[config.mk]
export PLATFORM = asap7
export DESIGN_NAME = seq_div_8by4
export DESIGN_NICKNAME = d
export VERILOG_FILES = /design/src/rtl/div_pkg.sv /design/src/rtl/div_step.sv /design/src/rtl/seq_div_8by4.sv
export SDC_FILE = /design/constraint.sdc
export NUM_CORES = 1
export LEC_CHECK = 0
export BUFFER_PORTS_ARGS = -buffer_cell BUFx2_ASAP7_75t_R
export CORE_UTILIZATION = 55
export CORNER = WC
export CTS_CLUSTER_SIZE = 28
export DETAILED_ROUTE_END_ITERATION = 7
export PLACE_DENSITY_LB_ADDON = 0.2
export SYNTH_ARGS = -nofsm -noshare
export SYNTH_HDL_FRONTEND = slang
export SYNTH_SLANG_ARGS = --single-unit
[constraint.sdc]
# times in ps, capacitances in fF
create_clock -name clk -period 585 [get_ports clk]
set_clock_uncertainty 15 [all_clocks]
set_input_delay 87.75 -clock clk [delete_from_list [all_inputs] [get_ports clk]]
set_output_delay 87.75 -clock clk [all_outputs]
set_load 5 [all_outputs]
[src/rtl/div_pkg.sv]
// Shared definitions for the sequential restoring divider seq_div_8by4.
// Optional feature macro used by the top: DIV_ZERO_FAST_EN.
package div_pkg;

    // Default operand widths: 8-bit dividend/quotient, 4-bit divisor/remainder.
    localparam int DIVIDEND_W_DEF = 8;
    localparam int DIVISOR_W_DEF  = 4;

    // Width of the RUN-cycle counter for the default dividend width.
    localparam int CNT_W = $clog2(DIVIDEND_W_DEF + 1);

    // Cycles from an accepted start to the done pulse for a normal operation.
    localparam int DIV_LATENCY = DIVIDEND_W_DEF;

    typedef enum logic [1:0] {
        IDLE = 2'd0,
        RUN  = 2'd1,
        DONE = 2'd2
    } div_state_t;

endpackage : div_pkg

[src/rtl/div_step.sv]
// One restoring-division step: shift the next dividend bit into the partial
// remainder, subtract the divisor when it fits, report the quotient bit.
// Purely combinational so an unrolled divider can chain several copies.
module div_step #(
    parameter int DIVISOR_W = 4
) (
    input  logic [DIVISOR_W:0]   r_in,
    input  logic                 next_bit,
    input  logic [DIVISOR_W-1:0] divisor,
    output logic [DIVISOR_W:0]   r_out,
    output logic                 q_bit
);

    logic [DIVISOR_W:0] r_shift;
    logic [DIVISOR_W:0] divisor_ext;

    // Trial subtraction; keep the shifted value when the divisor does not fit.
    always_comb begin
        r_shift     = {r_in[DIVISOR_W-1:0], next_bit};
        divisor_ext = {1'b0, divisor};
        q_bit       = (r_shift >= divisor_ext);
        r_out       = q_bit ? (r_shift - divisor_ext) : r_shift;
    end

endmodule : div_step

[src/rtl/seq_div_8by4.sv]
// Sequential restoring divider, one quotient bit per clock, MSB first.
// Start/ready/done handshake; results held in output registers until the
// next done pulse.
// Optional feature macro: DIV_ZERO_FAST_EN -- a zero divisor finishes one
// cycle after accept instead of running the full DIVIDEND_W steps.
module seq_div_8by4
    import div_pkg::*;
#(
    parameter int DIVIDEND_W = DIVIDEND_W_DEF,
    parameter int DIVISOR_W  = DIVISOR_W_DEF
) (
    input  logic                  clk,
    input  logic                  rst,
    input  logic                  start,
    input  logic [DIVIDEND_W-1:0] dividend,
    input  logic [DIVISOR_W-1:0]  divisor,
    output logic                  ready,
    output logic                  done,
    output logic [DIVIDEND_W-1:0] quotient,
    output logic [DIVISOR_W-1:0]  remainder,
    output logic                  div_by_zero
);

    localparam int CNT_BITS = $clog2(DIVIDEND_W + 1);
    localparam logic [CNT_BITS-1:0] CNT_LAST = CNT_BITS'(DIVIDEND_W - 1);

    div_state_t            state_q, state_d;
    logic [CNT_BITS-1:0]   cnt_q, cnt_d;
    logic [DIVISOR_W:0]    r_q, r_d;      // partial remainder, one guard bit
    logic [DIVIDEND_W-1:0] dvd_q, dvd_d;  // dividend shifts out, quotient shifts in
    logic [DIVISOR_W-1:0]  dvs_q, dvs_d;
    logic [DIVIDEND_W-1:0] quo_q, quo_d;
    logic [DIVISOR_W-1:0]  rem_q, rem_d;
    logic                  dbz_q, dbz_d;

    logic [DIVISOR_W:0]    step_r;
    logic                  step_q_bit;
    logic                  zero_div_at_accept;

    div_step #(
        .DIVISOR_W (DIVISOR_W)
    ) u_step (
        .r_in     (r_q),
        .next_bit (dvd_q[DIVIDEND_W-1]),
        .divisor  (dvs_q),
        .r_out    (step_r),
        .q_bit    (step_q_bit)
    );

    // Detect a zero divisor at accept; only the fast variant acts on it.
`ifdef DIV_ZERO_FAST_EN
    assign zero_div_at_accept = (divisor == '0);
`else
    assign zero_div_at_accept = 1'b0;
`endif

    // Next-state and datapath update for the IDLE/RUN/DONE controller.
    always_comb begin
        // NOTE: every variable gets a default before the case so no path
        // leaves one unassigned, which would otherwise infer a latch.
        state_d = state_q;
        cnt_d   = cnt_q;
        r_d     = r_q;
        dvd_d   = dvd_q;
        dvs_d   = dvs_q;
        quo_d   = quo_q;
        rem_d   = rem_q;
        dbz_d   = dbz_q;

        case (state_q)
            IDLE: begin
                if (start) begin
                    dvd_d   = dividend;
                    dvs_d   = divisor;
                    r_d     = '0;
                    // A fast zero-divide jumps straight to the last RUN edge,
                    // so done follows one cycle after accept.
                    cnt_d   = zero_div_at_accept ? CNT_LAST : '0;
                    state_d = RUN;
                end
            end

            RUN: begin
                dvd_d = {dvd_q[DIVIDEND_W-2:0], step_q_bit};
                r_d   = step_r;
                cnt_d = cnt_q + CNT_BITS'(1);
                if (cnt_q == CNT_LAST) begin
                    state_d = DONE;
                    if (dvs_q == '0) begin
                        // Datapath result is meaningless for a zero divisor.
                        quo_d = '1;
                        rem_d = '0;
                        dbz_d = 1'b1;
                    end else begin
                        quo_d = {dvd_q[DIVIDEND_W-2:0], step_q_bit};
                        rem_d = step_r[DIVISOR_W-1:0];
                        dbz_d = 1'b0;
                    end
                end
            end

            DONE: begin
                state_d = IDLE;
            end

            default: begin
                state_d = IDLE;
            end
        endcase
    end

    // State and datapath registers with asynchronous active-high reset.
    always_ff @(posedge clk or posedge rst) begin
        // NOTE: non-blocking assignments so every register samples the
        // pre-edge values; all registers are small flops, so all are reset.
        if (rst) begin
            state_q <= IDLE;
            cnt_q   <= '0;
            r_q     <= '0;
            dvd_q   <= '0;
            dvs_q   <= '0;
            quo_q   <= '0;
            rem_q   <= '0;
            dbz_q   <= 1'b0;
        end else begin
            state_q <= state_d;
            cnt_q   <= cnt_d;
            r_q     <= r_d;
            dvd_q   <= dvd_d;
            dvs_q   <= dvs_d;
            quo_q   <= quo_d;
            rem_q   <= rem_d;
            dbz_q   <= dbz_d;
        end
    end

    assign ready       = (state_q == IDLE);
    assign done        = (state_q == DONE);
    assign quotient    = quo_q;
    assign remainder   = rem_q;
    assign div_by_zero = dbz_q;

endmodule : seq_div_8by4

# == Word-level counts from Yosys, hierarchy flattened ==
# Cells that the tools add are included.
# word_totals
regBits,35
latchBits,0
ram_bits,0
rom_bits,0
inputBits,15
output_inout_bits,15
memories,0
# op_classes
add_sub_neg,2
multipliers,0
n_div,0
order_cmp,1
n_eq_ne,5
shifts,0
muxes,13
bitwise,0
n_reduce_logical,7
# ops
cell,n
$mux 4,4
$mux 8,2
$pmux 4 s2,2
$pmux 8 s2,1
$reduce_and 2->1,4
$ge 5x4->1,1
$add 4x1->4 const B,1
$eq 4x3->1 const B,1
$logic_not 4->1,1
$mux 2,2
$ne 2x2->1 const B,2
$pmux 2 s2,1
$sub 4x4->4,1
$eq 2x1->1 const B,1
$eq 2x2->1 const B,1
$logic_not 2->1,1
$reduce_bool 2->1,1
$mux 1,1

# == Logic depth before layout (Yosys ltp) ==
# Gate-level depths: netlist (run 1).
# logic_depth
depth_word,3
depth_mapped,8
mapped_depth_nobuf,7

# == By module ==
# Synthesis (run 1) repeated with hierarchy kept, for this count alone.
# hier_totals
hier_cells,209
area_unflattened_um2,29.699
# by_module_without_submodules
mod,n_inst,cells_per_inst,area_each_um2,seq_area_each_um2
seq_div_8by4,1,173,26.040,13.647
div_step,1,36,3.660,0.000

# == Worst setup path after synthesis (run 1) ==
# OpenSTA, ideal clock, no wires.
# synth_timing
kind,register to register
start,register dvs_q[2]
end,register r_q[0]
arrival_time_ps,405.6
t_required_ps,537.0
slack_ps,131.4
path_stages_with_launch,8
n_path_buf,1
period_less_slack_ps,453.6
path_cell_list,DFFASRHQNx1 > INVx1 > OA211x2 > OA211x2 > OR3x1 > XOR2x2 > AO32x1 > BUFx3
# synth_via
elab_chain_len,3
# synth_lines
item,line,text
"start, declared",seq_div_8by4.sv:31,"logic [DIVISOR_W-1:0] dvs_q, dvs_d;"
"start signal, assigned",seq_div_8by4.sv:130,dvs_q <= dvs_d;
$ge 5x4->1,div_step.sv:21,q_bit = (r_shift >= divisor_ext);
$mux 4,div_step.sv:22,r_out = q_bit ? (r_shift - divisor_ext) : r_shift;
$pmux 4 s2,seq_div_8by4.sv:70,case (state_q)
"end signal, assigned",seq_div_8by4.sv:128,r_q <= r_d;
"end, declared",seq_div_8by4.sv:29,"logic [DIVISOR_W:0] r_q, r_d;"
# No other way between the ends.
# A chain may end at the register's enable or synchronous reset.

# == Final worst setup path (run 1) ==
# layout_timing
start,register dvs_q[3]
end,register r_q[0]
# The elaborated chain is that of the path after synthesis.

==> implementation parameters, run 1 <==
Parameter                              Value

Run status
  Run status ... finished, final reports clean

Timing
  Fin crit period ... roughly 460 ps
  Peak clock frequency supported by timing ... 2160 MHz
  Slew at the pin closest to its max-slew limit ... 224 ps
  Final Cycle Share ... about four fifths
  Total count of hold-check failures in the final report ... 0
  Final setup fails ... 0
  Hold Slack ... 22.0 ps
  Setup TNS ... 0 ps
  RSZ-0062 raised after global routing ... false
  Headroom to the max-slew limit ... 30.0%
  Max-slew violations ... 0

Hold path
  Min-Delay Path Class ... in2reg
  Destination of the worst hold path ... dvs_q[3]
  Worst hold path startpoint ... divisor[3]
  Hold Path Cell Cnt ... 2

Clocking
  H-tree levels ... 2
  Number of clock buffers inserted by TritonCTS ... 5
  Buffer depth of the longest clock path ... 2
  Resized Gates After CTS ... 0
  Postcts setup bufs ... 0
  Clock Pin Slew Worst Setup and Hold Paths ... 48 ps
  TritonCTS clock tree ... built
  Number of clock sinks ... 35
  Root buffer selected by CTS ... BUFx2
  Clock latency of the later-clocked register in the worst-skew pair ... ~76 ps
  Hold buffer count at cts ... 0

Setup path
  Launching point of the worst reg2reg path ... dvs_q[3]
  Slowest-stage cell, CP ... DFFASRHQNx1
  Most repeated library cell on the critical path ... OA211x2
  Required time worst endpoint ... 618 ps
  Depth of the most critical reg-to-reg path ... 6
  Type of the setup path with the least slack ... reg2reg
  Path length in cells of the critical path ... 6
  Crit-path max cell delay ... 142 ps
  Critical path data arrival time ... 497 ps
  Crit-path leading delay family ... compound AO/OA/AOI/OAI gates
  Kind of end point of the critical path ... flop
  Crit path launch type ... flop
  CP Max Fanout ... 7
  Worst reg2reg setup slack ... 121 ps
  Worst R2R End ... r_q[0]
  Buffers plus inverters on the worst setup path ... 1
  Cell-by-cell listing of the critical path ... INVx4 > OA211x2 > OA211x2 > OR3x1 > XOR2x2 > AO32x1

Power
  Gate power share ... 54.5%
  Switching part of the total ... 41.6%
  Sequential share of power ... 35.8%
  Cell area power density ... 10800 mW/mm²
  Peak supply drop ... ~2.1 mV
  Leak pwr ... 262 nW
  Clock network fraction of total power ... 9.7%
  Cell internal pwr ... around 0.20 mW
  Net switching power ... 0.146 mW

Synthesis
  Synth area leader ... DFFASRHQNx1
  Warnings, synthesis ... 1
  Post-synthesis instance area ... 27.6 µm²
  Most area-consuming cells after synthesis ... DFFASRHQNx1, NAND2x1, OA211x2, INVx1, AOI22x1
  Yosys reg bits ... 35
  Mean Syn Cell Area ... around 0.15 µm²
  Number of standard cells after synthesis ... 189
  Fraction of synthesized cell area taken by the top area cell type ... 48.1%
  Sequential cell area fraction in the yosys report ... between 40% and 50%
  Distinct cell type count of the synthesized netlist ... 29

Place
  Port Buffers ... 29
  Placer Congestion ... around 0.51
  DPL Wire Length ... 355 µm

Floorplanning
  Count of boundary I/O pins ... 30
  Effective utilization at floorplan ... around 58%
  Vertical die dimension ... approximately 9.1 µm
  Placeable Area ... 47.4 µm²
  Std-Cell Rows ... 25
  Horizontal die dimension ... 9.08 µm
  Full die area ... about 82 µm²

Drt
  Overall via count from detail_route ... 1813
  Vias per std cell ... 6.06
  Wire length after detailed routing ... 447 µm
  Count of routing violations after the opening detailed-route iteration ... 19
  DRT Pass-1 Iters ... 3
  Number of antenna-violating nets in the routed design ... 0
  Per-cell routed wire length ... 1.49 µm
  Number of design rule violations left after detail routing ... 0

Finish
  Share of cells above drive strength 1 ... 27.7%
  N_diodes ... 0
  Most common cell after layout, fill and taps aside ... BUFx2
  Most used cells in the layout excluding fill and tap cells ... BUFx2, DFFASRHQNx1, TIEHIx1
  Final nets ... 264
  Layout Area Growth over Synthesis ... 18.1%
  Final cell utilization of the core ... between 60% and 70%

Global routing
  Global-route wire length before repair ... around 760 µm
  Grt ovf ... 0
  Maximum number of pins on one net before global-route repair ... 36
  Tot GR Track Use ... 7.45%
  Number of global-route vias before repair ... 1728

Run
  Max_cap viols ... 0
-- layer usage --
layer	up-vias	global-route usage (%)	wire length, µm
M1	719	-	-
M2	977	16.8	165
M3	98	14.2	211
M4	19	3.26	54
M5	0	2.38	16
M6	0	0	0
M7	-	0	0
-- worst max path at each step --
stage / slack, ps / end / startpoint
2_1_floorplan: 131 / r_q[0] / dvs_q[2]
3_3_place_gp: 133 / r_q[0] / dvs_q[3]
3_5_place_dp: 129 / r_q[0] / dvs_q[3]
4_1_cts: 123 / r_q[0] / dvs_q[3]
5_1_grt: 107 / r_q[0] / dvs_q[2]
6_report: 121 / r_q[0] / dvs_q[3]
-- layout make-up --
cell class                      count  area (µm²)
Fill cell                         265        14.8
Inverter                           31        1.43
Clock inverter                      1      0.0875
Multi-Input combinational cell    109        11.8
Timing Repair Buffer               31        2.26
Tap cell                           50        1.46
Tie cell                           35        1.53
Sequential cell                    35        13.3
Clock buffer                        7       0.714
-- cell usage after synthesis --
master       instances
AO31x2               1
NOR3x1               1
INVx2                1
AND2x2               3
AOI21x1              9
FAx1                 1
OA21x2               8
OA211x2             11
NOR2x1               4
BUFx3                1
NAND2x1             16
BUFx2               11
AO32x1               5
AO22x1               4
INVx1               29
XOR2x2               2
OR3x1                9
TIEHIx1              1
AND3x1               6
INVx4                1
OAI21x1              3
OR2x2                2
BUFx6f               1
AOI22x1              8
AND4x1               4
DFFASRHQNx1         35
AO21x1              10
AOI211x1             1
XNOR2x1              1
-- power by group through the flow --
stage / Sequential [mW] / Clock, mW / Combinational (mW)
final: 0.126 / 0.0342 / 0.192
after global routing: 0.128 / 0.0367 / 0.202
after CTS: 0.126 / 0.0349 / 0.193
after detailed placement: 0.128 / 0 / 0.192
after global placement: 0.127 / 0 / 0.190
after floorplan: 0.121 / 0 / 0.181
-- cells by family (layout without fill, tap and decap cells) --
| logic type | after synthesis | after routing | share of synthesized area, % |
|---|---|---|---|
| and+or+nand+nor | 45 | 45 | 14.7 |
| buffers and inverters | 44 | 70 | 8.88 |
| adders and majority gates | 1 | 1 | 0.740 |
| AOI/OAI and AO/OA | 60 | 60 | 25.6 |
| xor gates and xnor gates | 3 | 3 | 1.80 |
| DFF | 35 | 35 | 48.1 |
| other | 1 | 35 | 0.159 |
-- metrics by stage --
step / total power [mW] / worst slack, ps / std cells / area, µm²
finish: 0.351 / 121 / 299 / 32.6
global route: 0.367 / 107 / 299 / 32.6
CTS: 0.353 / 123 / 299 / 32.6
detailed placement: 0.320 / 129 / 291 / 31.8
global placement: 0.317 / 133 / 291 / 31.8
floorplan: 0.302 / 131 / 223 / 29.1
-- registers in the layout, indices dropped and copies added, names as in the netlist --
signal	cells
dvs_q	4
remainder	4
div_by_zero	1
dvd_q	8
r_q	4
cnt_q	4
state_q	2
quotient	8
No activity file was read; power rests on OpenSTA's default activity.
==> run 2, diff against run 1 <==
--- a/config.mk
+++ b/config.mk
@@ -5,6 +5,7 @@
 export SDC_FILE = /design/constraint.sdc
 export NUM_CORES = 1
 export LEC_CHECK = 0
+export ABC_AREA = 1
 export BUFFER_PORTS_ARGS = -buffer_cell BUFx2_ASAP7_75t_R
 export CORE_UTILIZATION = 55
 export CORNER = WC
==> constraint.sdc (replaced) <==
# times in ps, capacitances in fF
create_clock -name clk -period 456 [get_ports clk]
set_clock_uncertainty 15 [all_clocks]
set_input_delay 68.4 -clock clk [delete_from_list [all_inputs] [get_ports clk]]
set_output_delay 68.4 -clock clk [all_outputs]
set_load 5 [all_outputs]
==> run 2 against run 1 <==
Against the previous run: clock-buffer cell count unchanged; combinational power up 27%; wire length down 9.2%.
==> implementation parameters, run 2 <==
Parameter                              Value

Drt
  DRT Pass-1 Iters ... 2 (-1)
  Overall via count from detail_route ... 1706 (-5.9%)
  Wire length after detailed routing ... 406 µm (-9.2%)
  Per-cell routed wire length ... 1.33 µm (-11%)
  Number of antenna-violating nets in the routed design ... 0 (unchanged)
  Number of design rule violations left after detail routing ... 0 (unchanged)
  Count of routing violations after the opening detailed-route iteration ... 48 (+29)
  Vias per std cell ... 5.58 (-8.1%)

Setup path
  Buffers plus inverters on the worst setup path ... 1 (unchanged)
  Crit. Startpoint ... r_q[1]
  Depth of the most critical reg-to-reg path ... 7 (+1)
  Crit-path max cell delay ... 116 ps (-25 ps)
  Crit-path leading delay family ... compound AO/OA/AOI/OAI gates
  Worst R2R End ... r_q[0]
  Slowest-stage cell, CP ... DFFASRHQNx1
  Critical path data arrival time ... 456 ps (-41 ps)
  Crit path launch type ... flop
  CP Max Fanout ... 10 (+3)
  Kind of end point of the critical path ... flop
  Critical path destination ... r_q[0]
  Cell-by-cell listing of the critical path ... INVx1 > NOR2x1 > AOI21x1 > AOI21x1 > NAND2x1 > OAI21x1 > OAI21x1
  Launching point of the worst reg2reg path ... r_q[1]
  Required time worst endpoint ... 488 ps (-130 ps)
  Path length in cells of the critical path ... 7 (+1)
  Worst reg2reg setup slack ... 32 ps (-89 ps)
  Type of the setup path with the least slack ... reg2reg

Clocking
  Postcts setup bufs ... 0 (unchanged)
  Number of clock sinks ... 35 (unchanged)
  Number of clock buffers inserted by TritonCTS ... 5 (unchanged)
  Root buffer selected by CTS ... BUFx2
  Buffer depth of the longest clock path ... 2 (unchanged)
  Clock latency of the later-clocked register in the worst-skew pair ... 79 ps (+2 ps)
  H-tree levels ... 2 (unchanged)
  TritonCTS clock tree ... built
  Clock Pin Slew Worst Setup and Hold Paths ... 52 ps (+4 ps)

Synthesis
  Async S/R FF share, synth ... 100% (unchanged)
  Synth area leader ... DFFASRHQNx1
  Post-synthesis instance area ... 27.2 µm² (-1.5%)
  Distinct cell type count of the synthesized netlist ... 30 (+3.4%)
  Mean Syn Cell Area ... 0.153 µm² (+4.6%)
  Yosys reg bits ... 35 (unchanged)
  Warnings, synthesis ... 1 (unchanged)
  Sequential cell area fraction in the yosys report ... 48.8% (+0.75 points)
  Fraction of synthesized cell area taken by the top area cell type ... 48.8% (+0.75 points)
  Ranking of synthesized cells by instance count ... DFFASRHQNx1, INVx1, AO21x1
  Most common flop cell mapped by yosys ... DFFASRHQNx1
  Number of standard cells after synthesis ... 178 (-5.8%)
  Most used standard cell by instance count after synthesis ... DFFASRHQNx1
  Most area-consuming cells after synthesis ... DFFASRHQNx1, OAI21x1, AO21x1, NOR2x1, NAND2x1

Floorplanning
  Horizontal die dimension ... 9.03 µm (-0.61%)
  Count of boundary I/O pins ... 30 (unchanged)
  Placeable Area ... 47.0 µm² (-0.77%)
  Effective utilization at floorplan ... 57.8% (-0.45 points)
  Vertical die dimension ... 9.03 µm (-0.61%)
  Std-Cell Rows ... 25 (unchanged)
  Full die area ... 81.5 µm² (-1.2%)

Finish
  N_diodes ... 0 (unchanged)
  Final nets ... 271 (+2.7%)
  Most common cell after layout, fill and taps aside ... BUFx2
  Post-Layout Inst Area ... 33.2 µm² (+1.9%)
  Share of cells above drive strength 1 ... 29.7% (+2.0 points)
  Final cell utilization of the core ... 70.6% (+1.8 points)
  Most used cells in the layout excluding fill and tap cells ... BUFx2, DFFASRHQNx1, TIEHIx1
  Layout Area Growth over Synthesis ... 22.2%

Power
  Cell area power density ... 13400 mW/mm² (+25%)
  Peak supply drop ... 2.84 mV (+37%)
  Leak pwr ... 286 nW (+9.2%)

Place
  DPL Wire Length ... 303 µm (-15%)
  Total cell area at the placement stage ... 31.6 µm² (-0.64%)
  Placer Congestion ... 0.511 (+1.0%)
  Port Buffers ... 29 (unchanged)

Global routing
  Most used routing layer ... M2
  M4 track utilization from global routing ... 3.33% (+0.076 points)
  M2 Use GR ... 16.2% (-0.61 points)
  Tot GR Track Use ... 6.93% (-0.52 points)
  Global-route wire length before repair ... 700 µm (-7.8%)
  Maximum number of pins on one net before global-route repair ... 36 (unchanged)
  Number of global-route vias before repair ... 1579 (-8.6%)
  Grt ovf ... 0 (unchanged)
  M3 global-route usage ... 12.5% (-1.7 points)

Hold path
  Min-Delay Path Class ... in2reg

Timing
  RSZ-0062 raised after global routing ... false
  Total count of hold-check failures in the final report ... 0 (unchanged)
  Fin crit period ... 424 ps (-40.0 ps)
  Slew at the pin closest to its max-slew limit ... 226 ps (+1.60 ps)
  Max-slew violations ... 0 (unchanged)
  Peak clock frequency supported by timing ... 2360 MHz (+9.4%)
  Headroom to the max-slew limit ... 29.5% (-0.50 points)
  Setup TNS ... 0 ps (unchanged)
  Final setup fails ... 0 (unchanged)
  Final Cycle Share ... 93.0% (+14 points)

Run
  Max_cap viols ... 0 (unchanged)

Run status
  Run status ... finished, final reports clean
[run 2: cell count changes in the layout (fill, tap and decap cells not counted), sizes merged, moves of 6 or more]
cell	before	now
BUF	38	52
NOR2	4	17
OAI21	3	15
OA211	11	0
AO21	10	19
AOI21	9	2
OA21	8	1
OAI22	0	7
OR3	9	3
[run 2: final cells by class]
cell class	instances	area [µm²]
well taps	50	1.46
multi-input cells	102	11.1
repair buffers	45	3.28
clock buffers	7	0.744
fillers	255	13.8
flip-flops and latches	35	13.3
tie cells	35	1.53
inverters	31	1.69
clock inverters	1	0.0729
[run 2: how the worst min path moves through the flow]
stage | depth (start not counted) | start | slack, ps | to
after global routing | 3 | divisor[0] | 16 | dvs_q[0]
after CTS | 3 | dividend[5] | 0.2 | dvd_q[5]
final | 4 | dividend[0] | 21 | dvd_q[0]
after global placement | 1 | quotient[3] | 69 | quotient[3]
after detailed placement | 1 | quotient[4] | 69 | quotient[4]
after floorplan | 2 | dividend[1] | 63 | dvd_q[1]
[run 2: logic make-up (layout without fill, tap and decap cells)]
| kind of cell | Yosys count | after routing | share of synthesized area [%] |
|---|---|---|---|
| compound gates | 53 | 53 | 22.3 |
| simple gates | 43 | 43 | 15.0 |
| buf+inv | 40 | 84 | 9.98 |
| flops | 35 | 35 | 48.8 |
| xor+xnor | 5 | 5 | 2.95 |
| fa+ha+maj | 1 | 1 | 0.751 |
| other cells | 1 | 35 | 0.161 |
[run 2: power breakdown]
group / internal [mW] / total (mW) / leakage (nW) / switching, mW
sequential: 0.123 / 0.156 / 84.4 / 0.0329
clock: 0.0225 / 0.0466 / 13.3 / 0.0241
combinational: 0.104 / 0.243 / 188 / 0.138
total: 0.250 / 0.446 / 286 / 0.195
[run 2: per-stage QoR]
step	worst slack, ps	instances	total power, mW	hold slack (ps)
finish	32.1	306	0.446	20.9
global route	16.7	306	0.464	16.5
CTS	32.9	304	0.447	0.206
detailed placement	40.9	287	0.401	69.3
global placement	50.6	287	0.398	68.5
floorplan	64.6	212	0.374	63.3
[run 2: per-layer routing]
layer	routed length, µm	share of wire (%)
M2	158	39
M3	189	47
M4	42	10
M5	15	3.7
M6	0	0
M7	0	0
[run 2: what timing repair did]
action | CTS | global route
hold buffers | 9 | 2
endpoints found under the hold margin | 9 | 2
gates resized for setup | 0 | 0
[run 2: tightest hold or removal path, stage by stage]
cell     delay [ps]
BUFx2            25
OAI21x1          17
AO21x1           23
OAI21x1          11
==> run 3, diff against run 2 <==
--- a/config.mk
+++ b/config.mk
@@ -7,7 +7,8 @@
 export LEC_CHECK = 0
 export ABC_AREA = 1
 export BUFFER_PORTS_ARGS = -buffer_cell BUFx2_ASAP7_75t_R
-export CORE_UTILIZATION = 55
+export CORE_MARGIN = 1.5
+export CORE_UTILIZATION = 40
 export CORNER = WC
 export CTS_CLUSTER_SIZE = 28
 export DETAILED_ROUTE_END_ITERATION = 7
==> run 3 against run 2 <==
Against the previous run: final area is 0.66% higher; cell count rose by 3.3%; clock-buffer cell count shrank 1; critical endpoint is now r_q[3].
==> implementation parameters, run 3 (synthesis results as in run 2) <==
Parameter                              Value

Run status
  Run status ... finished, final reports clean

Finish
  N_diodes ... 0 (unchanged)
  Non-Filler Instances ... 316 (+3.3%)
  Final nets ... 271 (unchanged)
  Most used cells in the layout excluding fill and tap cells ... BUFx2, DFFASRHQNx1, TIEHIx1
  Share of cells above drive strength 1 ... 29.7% (unchanged)
  Layout Area Growth over Synthesis ... 23.0%
  Most common cell after layout, fill and taps aside ... BUFx2

Power
  Leak pwr ... 285 nW (-0.54%)
  Cell area power density ... 13200 mW/mm² (-1.6%)
  Peak supply drop ... 2.66 mV (-6.2%)

Global routing
  Number of global-route vias before repair ... 1657 (+4.9%)
  Grt ovf ... 0 (unchanged)
  Global-route wire length before repair ... 759 µm (+8.4%)
  Tot GR Track Use ... 4.73% (-2.2 points)
  Maximum number of pins on one net before global-route repair ... 36 (unchanged)

Clocking
  Number of clock buffers inserted by TritonCTS ... 5 (unchanged)
  Buffer depth of the longest clock path ... 2 (unchanged)
  Postcts setup bufs ... 0 (unchanged)
  Hold buffer count at cts ... 11 (+2)
  H-tree levels ... 2 (unchanged)
  Root buffer selected by CTS ... BUFx2
  TritonCTS clock tree ... built
  Number of clock sinks ... 35 (unchanged)
  Resized Gates After CTS ... 0 (unchanged)
  Clock Pin Slew Worst Setup and Hold Paths ... 58 ps (+6 ps)
  Clock latency of the later-clocked register in the worst-skew pair ... 79 ps (about the same)

Timing
  Total count of hold-check failures in the final report ... 0 (unchanged)
  Max-slew violations ... 0 (unchanged)
  Fin crit period ... 422 ps (-1.91 ps)
  Final Cycle Share ... 92.5% (-0.42 points)
  RSZ-0062 raised after global routing ... false
  Setup TNS ... 0 ps (unchanged)
  Final setup fails ... 0 (unchanged)
  Slew at the pin closest to its max-slew limit ... 232 ps (+6.46 ps)
  Peak clock frequency supported by timing ... 2370 MHz (+0.45%)
  Headroom to the max-slew limit ... 27.4% (-2.0 points)

Place
  Placer Congestion ... 0.500 (-2.2%)
  Port Buffers ... 29 (unchanged)
  Number of cells after detailed placement ... 297 (+3.5%)
  DPL Wire Length ... 341 µm (+13%)

Floorplanning
  Count of boundary I/O pins ... 30 (unchanged)
  Vertical die dimension ... 11.2 µm (+25%)
  Full die area ... 126 µm² (+55%)
  Effective utilization at floorplan ... 40.9% (-17 points)
  Std-Cell Rows ... 30 (+20%)
  Placeable Area ... 66.5 µm² (+41%)
  Horizontal die dimension ... 11.2 µm (+25%)

Setup path
  Depth of the most critical reg-to-reg path ... 7 (unchanged)
  Type of the setup path with the least slack ... reg2reg
  Critical path data arrival time ... 458 ps (about the same)
  Required time worst endpoint ... 492 ps (+3 ps)
  Crit path launch type ... flop
  Kind of end point of the critical path ... flop
  CP Max Fanout ... 10 (unchanged)

Drt
  Number of antenna-violating nets in the routed design ... 0 (unchanged)
  WL M3 ... 201 µm (+6.3%)
  Per-cell routed wire length ... 1.42 µm (+7.3%)
  DRT Pass-1 Iters ... 2 (unchanged)
  Overall via count from detail_route ... 1724 (+1.1%)
  Highest metal layer used by the detailed router ... M5
  Vias per std cell ... 5.46 (-2.1%)
  Wire length after detailed routing ... 450 µm (+11%)
  Detail Route M4 WL ... 27 µm (-36%)
  Count of routing violations after the opening detailed-route iteration ... 34 (-29%)
  Number of design rule violations left after detail routing ... 0 (unchanged)
  M2 wire length ... 197 µm (+25%)

Run
  Max_cap viols ... 0 (unchanged)

Hold path
  Min-Delay Path Class ... in2reg
  Hold Path Cell Cnt ... 4 (unchanged)
## run 3: layout make-up
type	instances	area [µm²]
Clock buffer	6	0.569
Clock inverter	2	0.175
Fill cell	384	33.1
Inverter	31	1.69
Multi-Input combinational cell	102	11.1
Sequential cell	35	13.3
Tap cell	60	1.75
Tie cell	35	1.53
Timing Repair Buffer	45	3.28
## run 3: worst paths after layout
path / startpoint / slack, ps / end
max in group asynchronous: rst / 346 / dvs_q[3]
min reg2reg: quotient[1] / 67 / quotient[1]
max reg2reg: r_q[1] / 34 / r_q[3]
max: r_q[1] / 34 / r_q[3]
min in group asynchronous: rst / 22 / dvd_q[0]
min: dividend[0] / 16 / dvd_q[0]
## run 3: power by group
group,leakage (nW),switching (mW),internal (mW)
clock,11.8,0.0258,0.0178
sequential,84.4,0.0331,0.123
combinational,188,0.137,0.105
## run 3: worst max-delay path, cell delays in order, from the launching register on
cell and delay (ps):
DFFASRHQNx1 116, INVx1 44, NOR2x1 27, AOI21x1 34, AOI21x1 63, NAND2x1 41, OAI21x1 29, OAI21x1 24
## run 3: metrics by stage
step	util (%)	total power, mW	setup WS [ps]	hold WS (ps)	cell area (µm²)
after floorplan	-	0.374	64.6	63.3	28.6
after global placement	47.9	0.400	46.7	68.6	31.9
after detailed placement	47.9	0.402	37.1	69.3	31.9
after CTS	50.2	0.446	31.3	17.1	33.4
after global routing	50.2	0.463	8.81	14.4	33.4
final	50.2	0.442	34.0	15.9	33.4
## run 3: routing by layer
metal / vias up / global-route usage, %
M1: 684 / -
M2: 963 / 10.7
M3: 57 / 8.75
M4: 20 / 1.86
M5: 0 / 1.93
M6: 0 / 0
M7: - / 0
